## src/rtl/div_unit_if.sv

```systemverilog
// Divider handshake bundle between the execute-stage ALU (master) and div_unit (slave).
// Shared width and op-code defines live here so every file sees them; each definition is guarded.
`ifndef CPU_WIDTH
`define CPU_WIDTH 32
`endif
`ifndef ALU_OP_WIDTH
`define ALU_OP_WIDTH 4
`endif
`ifndef ALU_DIV
`define ALU_DIV  4'd4
`endif
`ifndef ALU_DIVU
`define ALU_DIVU 4'd5
`endif
`ifndef ALU_REM
`define ALU_REM  4'd6
`endif
`ifndef ALU_REMU
`define ALU_REMU 4'd7
`endif

interface div_unit_if;
   logic                     div_start_i;
   logic [`ALU_OP_WIDTH-1:0] div_op_i;
   logic [`CPU_WIDTH-1:0]    dividend_i;
   logic [`CPU_WIDTH-1:0]    divisor_i;
   logic                     div_res_ready_o;
   logic [`CPU_WIDTH-1:0]    div_result_o;
   logic                     div_busy_o;

   modport master (
      output div_start_i, div_op_i, dividend_i, divisor_i,
      input  div_res_ready_o, div_result_o, div_busy_o
   );

   modport slave (
      input  div_start_i, div_op_i, dividend_i, divisor_i,
      output div_res_ready_o, div_result_o, div_busy_o
   );
endinterface

```

## src/rtl/div_unit.sv

```systemverilog
// Multi-cycle radix-2 restoring divider for RV32M DIV/DIVU/REM/REMU.
// Divide-by-zero and signed overflow bypass the iteration and finish in one cycle.
`ifndef CPU_WIDTH
`define CPU_WIDTH 32
`endif
`ifndef ALU_OP_WIDTH
`define ALU_OP_WIDTH 4
`endif
`ifndef ALU_DIV
`define ALU_DIV  4'd4
`endif
`ifndef ALU_DIVU
`define ALU_DIVU 4'd5
`endif
`ifndef ALU_REM
`define ALU_REM  4'd6
`endif
`ifndef ALU_REMU
`define ALU_REMU 4'd7
`endif

module div_unit (
   input  logic       clk,
   input  logic       rst_n,
   div_unit_if.slave  bus
);

   localparam int W = `CPU_WIDTH;

   typedef enum logic [1:0] {IDLE, CALC, DONE} state_t;

   state_t                   state_q, state_d;
   logic [W-1:0]             quot_q;
   logic [W-1:0]             rem_q;
   logic [W-1:0]             divisor_q;
   logic [W-1:0]             result_q;
   logic [4:0]               cnt_q;
   logic [`ALU_OP_WIDTH-1:0] op_q;
   logic                     sign_a_q, sign_b_q;
   logic                     ready_q, busy_q;

   // Accept-time decode of the live inputs
   logic         in_signed, in_rem, div_zero, overflow, special;
   logic [W-1:0] special_result, mag_a, mag_b;

   assign in_signed = (bus.div_op_i == `ALU_DIV) || (bus.div_op_i == `ALU_REM);
   assign in_rem    = (bus.div_op_i == `ALU_REM) || (bus.div_op_i == `ALU_REMU);
   assign div_zero  = (bus.divisor_i == '0);
   assign overflow  = in_signed && (bus.dividend_i == {1'b1, {(W-1){1'b0}}})
                      && (bus.divisor_i == '1);
   assign special   = div_zero || overflow;

   assign special_result = div_zero ? (in_rem ? bus.dividend_i : '1)
                                    : (in_rem ? '0 : {1'b1, {(W-1){1'b0}}});

   // 0x80000000 negates to itself, which reads correctly as unsigned 2^31
   assign mag_a = (in_signed && bus.dividend_i[W-1]) ? (~bus.dividend_i + 1'b1) : bus.dividend_i;
   assign mag_b = (in_signed && bus.divisor_i[W-1])  ? (~bus.divisor_i + 1'b1)  : bus.divisor_i;

   // One restoring step; the kept remainder is always below the divisor so it fits in W bits
   logic [W:0]   rem_shift;
   logic         rem_ge;
   logic [W-1:0] rem_sub, rem_step, quot_step;

   assign rem_shift = {rem_q, quot_q[W-1]};
   assign rem_ge    = (rem_shift >= {1'b0, divisor_q});
   assign rem_sub   = rem_shift[W-1:0] - divisor_q;
   assign rem_step  = rem_ge ? rem_sub : rem_shift[W-1:0];
   assign quot_step = {quot_q[W-2:0], rem_ge};

   logic         op_rem_q;
   logic [W-1:0] calc_result;

   assign op_rem_q = (op_q == `ALU_REM) || (op_q == `ALU_REMU);
   // Signs are only latched for signed ops, so unsigned results pass through untouched
   assign calc_result = op_rem_q ? (sign_a_q ? (~rem_step + 1'b1) : rem_step)
                                 : ((sign_a_q ^ sign_b_q) ? (~quot_step + 1'b1) : quot_step);

   always_comb begin
      // NOTE: default assigned first so no path through the case leaves state_d unassigned (no latch).
      state_d = state_q;
      unique case (state_q)
         IDLE: if (bus.div_start_i) state_d = special ? DONE : CALC;
         CALC: begin
            if (!bus.div_start_i)    state_d = IDLE;
            else if (cnt_q == 5'd31) state_d = DONE;
         end
         DONE:    state_d = IDLE;
         default: state_d = IDLE;
      endcase
   end

   // NOTE: sequential state uses non-blocking assignments so every register samples pre-edge values.
   always_ff @(posedge clk or negedge rst_n) begin
      if (!rst_n) state_q <= IDLE;
      else        state_q <= state_d;
   end

   always_ff @(posedge clk or negedge rst_n) begin
      if (!rst_n) begin
         quot_q    <= '0;
         rem_q     <= '0;
         divisor_q <= '0;
         result_q  <= '0;
         cnt_q     <= '0;
         op_q      <= '0;
         sign_a_q  <= 1'b0;
         sign_b_q  <= 1'b0;
         ready_q   <= 1'b0;
         busy_q    <= 1'b0;
      end else begin
         // Flags follow the next state so they are registered, never combinational from inputs
         ready_q <= (state_d == DONE);
         busy_q  <= (state_d != IDLE);
         unique case (state_q)
            IDLE: if (bus.div_start_i) begin
               op_q      <= bus.div_op_i;
               sign_a_q  <= in_signed & bus.dividend_i[W-1];
               sign_b_q  <= in_signed & bus.divisor_i[W-1];
               quot_q    <= mag_a;
               divisor_q <= mag_b;
               rem_q     <= '0;
               cnt_q     <= '0;
               if (special) result_q <= special_result;
            end
            CALC: if (bus.div_start_i) begin
               rem_q  <= rem_step;
               quot_q <= quot_step;
               cnt_q  <= cnt_q + 5'd1;
               if (cnt_q == 5'd31) result_q <= calc_result;
            end
            default: ;
         endcase
      end
   end

   assign bus.div_res_ready_o = ready_q;
   assign bus.div_busy_o      = busy_q;
   assign bus.div_result_o    = result_q;

endmodule
```

## src/flat_wrapper.sv

```systemverilog
// flat-port wrapper written by rule: the top's interface ports become plain ports
module div_unit_flat 
  (clk, rst_n, bus_div_start_i, bus_div_op_i, bus_dividend_i, bus_divisor_i, bus_div_res_ready_o, bus_div_result_o, bus_div_busy_o);
  div_unit_if bus_i ();
  input  logic clk;
  input  logic rst_n;
  input wire logic [$bits(bus_i.div_start_i)-1:0] bus_div_start_i;
  input wire logic [$bits(bus_i.div_op_i)-1:0] bus_div_op_i;
  input wire logic [$bits(bus_i.dividend_i)-1:0] bus_dividend_i;
  input wire logic [$bits(bus_i.divisor_i)-1:0] bus_divisor_i;
  output wire logic [$bits(bus_i.div_res_ready_o)-1:0] bus_div_res_ready_o;
  output wire logic [$bits(bus_i.div_result_o)-1:0] bus_div_result_o;
  output wire logic [$bits(bus_i.div_busy_o)-1:0] bus_div_busy_o;
  assign bus_i.div_start_i = bus_div_start_i;
  assign bus_i.div_op_i = bus_div_op_i;
  assign bus_i.dividend_i = bus_dividend_i;
  assign bus_i.divisor_i = bus_divisor_i;
  assign bus_div_res_ready_o = bus_i.div_res_ready_o;
  assign bus_div_result_o = bus_i.div_result_o;
  assign bus_div_busy_o = bus_i.div_busy_o;
  div_unit u_core (.clk(clk), .rst_n(rst_n), .bus(bus_i));
endmodule
```

## config.mk

```make
export PLATFORM = asap7
export DESIGN_NAME = div_unit_flat
export DESIGN_NICKNAME = d
export VERILOG_FILES = /design/src/rtl/div_unit_if.sv /design/src/rtl/div_unit.sv /design/src/flat_wrapper.sv
export SDC_FILE = /design/constraint.sdc
export NUM_CORES = 1
export LEC_CHECK = 0
export BUFFER_PORTS_ARGS = -buffer_cell BUFx3_ASAP7_75t_R
export CAP_MARGIN = 15
export CORE_MARGIN = 2
export CORE_UTILIZATION = 55
export CORNER = WC
export CTS_BUF_LIST = BUFx16f_ASAP7_75t_R
export CTS_CLUSTER_DIAMETER = 25
export DETAILED_ROUTE_END_ITERATION = 6
export PLACE_DENSITY = 0.74
export SETUP_SLACK_MARGIN = 40.0
export SLEW_MARGIN = 20
export SYNTH_ARGS = -nofsm -noshare
export SYNTH_HDL_FRONTEND = slang
export SYNTH_SLANG_ARGS = --single-unit
```

## constraint.sdc

```tcl
# times in ps, capacitances in fF
create_clock -name clk -period 1180 [get_ports clk]
set_input_delay 59 -clock clk [delete_from_list [all_inputs] [get_ports clk]]
set_output_delay 59 -clock clk [all_outputs]
set_load 5 [all_outputs]
```

# Word-level counts from Yosys, hierarchy flattened
# Index checks and enable logic that the tools add are counted.
# totals
regBits	143
input_bits	71
out_inout_bits	34
elab_cells	82
# op_classes
addsub	6
order_cmp	1
n_eq_ne	14
n_mux	28
bitwise	7
reduce_logical	15
# op_table
cell	count
32-bit two-way mux	17
32-bit one-hot mux with 2 select lines	3
32-bit by 1-bit adder with 32-bit output, second input constant	4
32-bit inverter	4
32-bit == test, second input constant	2
33-bit by 32-bit greater-or-equal comparator with 1-bit output	1
32-bit logical NOT	1
32-bit subtractor	1
4-bit by 3-bit == test with 1-bit output, second input constant	5
5-bit two-way mux	2
5-bit one-hot mux with 2 select lines	1
2-bit two-way mux	4
5-bit by 1-bit adder with 5-bit output, second input constant	1
5-bit == test, second input constant	1
5-bit AND reduction	1
1-bit logical AND	4
1-bit logical OR	4
2-bit by 1-bit inequality test with 1-bit output, second input constant	2
2-bit inequality test, second input constant	2
2-bit one-hot mux with 2 select lines	1
2-bit nonzero test	2
3-bit AND reduction	1
1-bit bitwise AND	2
2-bit by 1-bit == test with 1-bit output, second input constant	1
4 further kinds	4

# Longest topological paths before layout
# logic_depth
depth_word	9
mapped_depth	18

# Worst setup path after synthesis
# Ideal clock, no wire load.
# synth_timing
path_type	input -> register
start	in bus_dividend_i[4]
end	reg u_core.result_q[30] (netlist: u_core.bus.div_result_o[30])
arrival_ps	946.8
setup_slack_ps	222.1
stages	14
cell_sequence	OR5x1 > OR5x1 > OR5x1 > OR5x1 > OR3x1 > OR4x1 > OR4x1 > OR3x1 > AND2x2 > OR3x1 > AO221x1 > OR4x1 > OA211x2 > BUFx2
# synth_between
elab_chain_cells	6
# synth_lines
element	line_no	text
start: declaration	flat_wrapper.sv:9	input wire logic [$bits(bus_i.dividend_i)-1:0] bus_dividend_i;
32-bit == test	div_unit.sv:49	assign overflow = in_signed && (bus.dividend_i == {1'b1, {(W-1){1'b0}}})
1-bit logical AND	div_unit.sv:49	
1-bit logical AND	div_unit.sv:50	&& (bus.divisor_i == '1);
1-bit logical OR	div_unit.sv:51	assign special = div_zero || overflow;
2-bit by 1-bit inequality test with 1-bit output (no line)	n/a	
5-bit AND reduction (no line)	n/a	
end signal: assignment	div_unit.sv:124	if (special) result_q <= special_result;
end signal: assignment	div_unit.sv:130	if (cnt_q == 5'd31) result_q <= calc_result;
end: declaration	div_unit.sv:36	logic [W-1:0] result_q;
# No other way between the ends.
# A chain may end at the register's enable or synchronous reset.

# Worst setup path in the final report
# layout_timing
start	reg u_core.rem_q[9]
end	reg u_core.result_q[28] (netlist: u_core.bus.div_result_o[28])
# layout_between
elab_chain_cells	9
word_cells_on_any_way	13
classes_between	add/sub (3); order compare (1); mux (7); bitwise (2)
# layout_lines
element	line_no	text
start: declaration	div_unit.sv:34	logic [W-1:0] rem_q;
start signal: assignment	div_unit.sv:127	rem_q <= rem_step;
32-bit subtractor or 33-bit by 32-bit greater-or-equal comparator with 1-bit output (tied branches)	div_unit.sv:67, div_unit.sv:66	
32-bit two-way mux	div_unit.sv:68	assign rem_step = rem_ge ? rem_sub : rem_shift[W-1:0];
32-bit inverter	div_unit.sv:76	assign calc_result = op_rem_q ? (sign_a_q ? (~rem_step + 1'b1) : rem_step)
32-bit by 1-bit adder with 32-bit output	div_unit.sv:76	
32-bit two-way mux	div_unit.sv:76	
32-bit two-way mux (*)	div_unit.sv:76	
32-bit two-way mux (*)	div_unit.sv:130	
32-bit two-way mux (*)	div_unit.sv:126	CALC: if (bus.div_start_i) begin
32-bit one-hot mux with 2 select lines (*)	div_unit.sv:115	unique case (state_q)
# Mark *: on every way between the ends. The rest lies on a longest branch, timed or not. The select of a mux whose other input is x is not followed.

==> impl_metrics.yaml <==
grt:
  grt_first_pass_wirelength_um: 8280
  grt_overflow: 0
  grt_pass1_vias: 14727
  grt_max_degree: 77
  grtUsageTotal: 0.120
clock_tree:
  clock_sinks: 141
  clock_path_buffers: 2
  ctsRootBufferMaster: "BUFx16f"
  clkSlewWorstSetupHoldPaths_ps: 17
  clock_latency_ps: 87
  cts_buffers: 17
  cts_resized: 0
  htreeDepth: 4
  cts_tree: "done"
sta:
  period_share: 0.918
  fmax_mhz: 923
  maxSlewHeadroom: 0.245
  clock-skew-final_ps: 9.60
  slew_violations: 0
  post-route-min-period_ps: 1083
  hold_viol_final: 0
  fin_tns_setup_ps: 0
  rsz0062_at_grt: "no"
  setup_violations: 0
  tightestPinTransition_ps: 242
power:
  power.share.sequential: 0.287
  clkPwrFrac: 0.241
  intPower_w: 0.000341
  p_sw_w: 0.000221
  swShare: 0.392
  ir_worst_vdd_mv: 1.14
  comb_power_share: 0.473
  power_leakage_nw: 2690
  powerDensity_mw_per_mm2: 2470
yosys:
  ys_seq_elements: 141
  syn-instance-count: 1594
  synth_top_area_frac: 0.260
  async_flop_share: 1.00
  syn_area_um2: 206
  synth_cell_types: 42
  yosysSeqAreaShare: 0.260
  ys_warn_count: 1
  yosysMostFrequentCell: "DFFASRHQNx1"
  ys_top_cells_by_area: "DFFASRHQNx1 (26%), XNOR2x2 (9.2%), OA21x2 (6.5%)"
  synth_ff_type: "DFFASRHQNx1"
  synthTopCellsByCount: "DFFASRHQNx1 (141), OA21x2 (132), INVx1 (123), AO21x1 (121), AND2x2 (120)"
  yosysTopAreaCell: "DFFASRHQNx1"
  avgSynthCellArea_um2: 0.129
critical_path:
  cp_max_fo: 18
  cp_data_arrival_time_ps: 1133
  worst_setup_path_end_kind: "register"
  worstSetupPathType: "register to register"
  worstPathRequired_ps: 1230
  cp-start-kind: "register"
route:
  m4_length_um: 750
  first_pass_iters: 4
  drtIter0Drc: 515
  wl_um: 5510
  vias: 16930
  wl_m3_um: 2650
  drc: 0
  drt-m2-wl_um: 1950
  vias_per_cell: 8.66
  routedWlPerCell_um: 2.82
  ant_nets: 0
placed_design:
  place_congestion: 0.643
  dp_hpwl_um: 4260
  port_buffers: 104
floorplanning:
  rows: 71
  die_x_um: 23.3
  core_um2: 370
  initial_utilization: 0.557
  io_pins: 105
  die_y_um: 23.3
  die_area_um2: 545
layout:
  multi_input_area_um2: 140
  utilization: 0.619
  seq_area_um2: 53.5
  layout.nets: 1871
  layout-drive-gt1-share: 0.409
  diodes: 0
  fillers: 1985
  area.growth.synth_to_final_pct: 11.1
flow_run:
  drv_cap: 0
hold_path:
  hp-class: "input pin to asynchronous set/reset pin"
status:
  status: "completed"
## per-stage QoR
stage / instances / total power [W] / cell area [µm²] / hold slack [ps] / setup slack (ps)
after global placement: 1915 / 0.000426 / 221 / 84.0 / 148
after detailed placement: 1915 / 0.000428 / 221 / 85.5 / 124
after CTS: 1951 / 0.000564 / 228 / 13.0 / 117
final: 1954 / 0.000565 / 229 / 14.8 / 97.0
after global routing: 1954 / 0.000584 / 229 / 12.8 / 72.6
after floorplan: 1734 / 0.000373 / 212 / 30.8 / 222
## cell families (layout without fill, tap and decap cells)
kind of cell,count (synthesis),after routing,share of synthesized area
XOR/XNOR,159,159,0.124
flip-flops,141,141,0.260
AND/OR/NAND/NOR,535,535,0.243
adder cells (fa/ha/maj),9,9,0.00609
buffers and inverters,213,291,0.0580
AO/OA/AOI/OAI,536,536,0.310
other,1,141,0.000212
## state kept, by name, summed over array words and instances, names as in the netlist, 3 cells and up
| name | count |
|---|---|
| u_core.quot_q | 32 |
| u_core.op_q | 3 |
| u_core.divisor_q | 32 |
| u_core.rem_q | 32 |
| u_core.bus.div_result_o | 32 |
| u_core.cnt_q | 5 |
## final cells by class
| cell class | count | area share |
|---|---|---|
| Clock buffer | 17 | 0.0238 |
| Clock inverter | 15 | 0.00695 |
| Tap cell | 142 | 0.0181 |
| Multi-Input combinational cell | 1239 | 0.614 |
| Sequential cell | 141 | 0.234 |
| Tie cell | 141 | 0.0270 |
| Inverter | 124 | 0.0241 |
| Timing Repair Buffer | 135 | 0.0526 |
## path summary, 6_finish.rpt
kind | slack, ps | start | depth (start not counted) | end
max | 97 | u_core.rem_q[9] | 14 | u_core.bus.div_result_o[28]
min | 15 | rst_n | 3 | u_core.bus.div_busy_o
max reg2reg | 97 | u_core.rem_q[9] | 14 | u_core.bus.div_result_o[28]
min reg2reg | 86 | u_core.bus.div_result_o[12] | 1 | u_core.bus.div_result_o[12]
max in group asynchronous | 1006 | rst_n | 4 | u_core.divisor_q[2]
min in group clk | 19 | bus_divisor_i[6] | 3 | u_core.divisor_q[6]
## critical path, cell delays in order, from the launching register on
cell         delay, ps
DFFASRHQNx1        130
XNOR2x2             70
AND4x1              69
AND3x1              57
AND3x1              52
OR3x1               69
OR3x1              133
BUFx2               99
AO31x2              56
AND3x1              49
AND4x1              74
AND5x1              75
OA21x2              37
OA21x2              34
OA31x2              36
## power by group through the flow
| stage | Combinational [W] | Sequential, W | Clock, W |
|---|---|---|---|
| after detailed placement | 0.000264 | 0.000164 | 0 |
| after CTS | 0.000265 | 0.000162 | 0.000137 |
| final | 0.000267 | 0.000162 | 0.000136 |
| after floorplan | 0.000217 | 0.000156 | 0 |
| after global placement | 0.000263 | 0.000163 | 0 |
| after global routing | 0.000278 | 0.000164 | 0.000141 |
## routing by layer
layer / vias to the layer above / global-route usage / share of wire
M1: 6030 / - / -
M2: 9425 / 0.284 / 0.35
M4: 123 / 0.0367 / 0.14
M6: 0 / 0 / 0
M3: 1352 / 0.238 / 0.48
M7: - / 0 / 0
M5: 0 / 0.0275 / 0.030
## layout by cell type, fill, tap and decap left out, types with 10 or more instances in the layout
| cell | Yosys | layout |
|---|---|---|
| INVx1 | 123 | 122 |
| OA211x2 | 65 | 65 |
| AND3x1 | 70 | 70 |
| AO221x1 | 27 | 26 |
| OR2x2 | 48 | 48 |
| NAND2x1 | 84 | 84 |
| AO32x1 | 10 | 10 |
| NOR2x1 | 25 | 25 |
| AOI211x1 | 10 | 10 |
| TIEHIx1 | 1 | 141 |
| AND5x1 | 14 | 14 |
| OR4x1 | 30 | 30 |
| BUFx2 | 89 | 26 |
| DFFASRHQNx1 | 141 | 141 |
| AND2x2 | 120 | 120 |
| NOR3x1 | 13 | 13 |
| XOR2x2 | 41 | 41 |
| AO21x1 | 121 | 121 |
| XNOR2x2 | 118 | 118 |
| BUFx3 | 0 | 104 |
| OAI22x1 | 23 | 23 |
| OAI21x1 | 52 | 52 |
| AO31x2 | 10 | 10 |
| BUFx16f | 0 | 19 |
| OR3x1 | 67 | 67 |
| OA31x2 | 15 | 15 |
| AO22x1 | 21 | 21 |
| OA21x2 | 132 | 132 |
| AOI21x1 | 26 | 26 |
| AND4x1 | 51 | 51 |
## what timing repair did
item	in CTS	in global routing
hold endpoints to repair	15	9
hold buffers	4	1
setup buffers	0	0
Note: power is estimated with default switching activity, not from simulation.
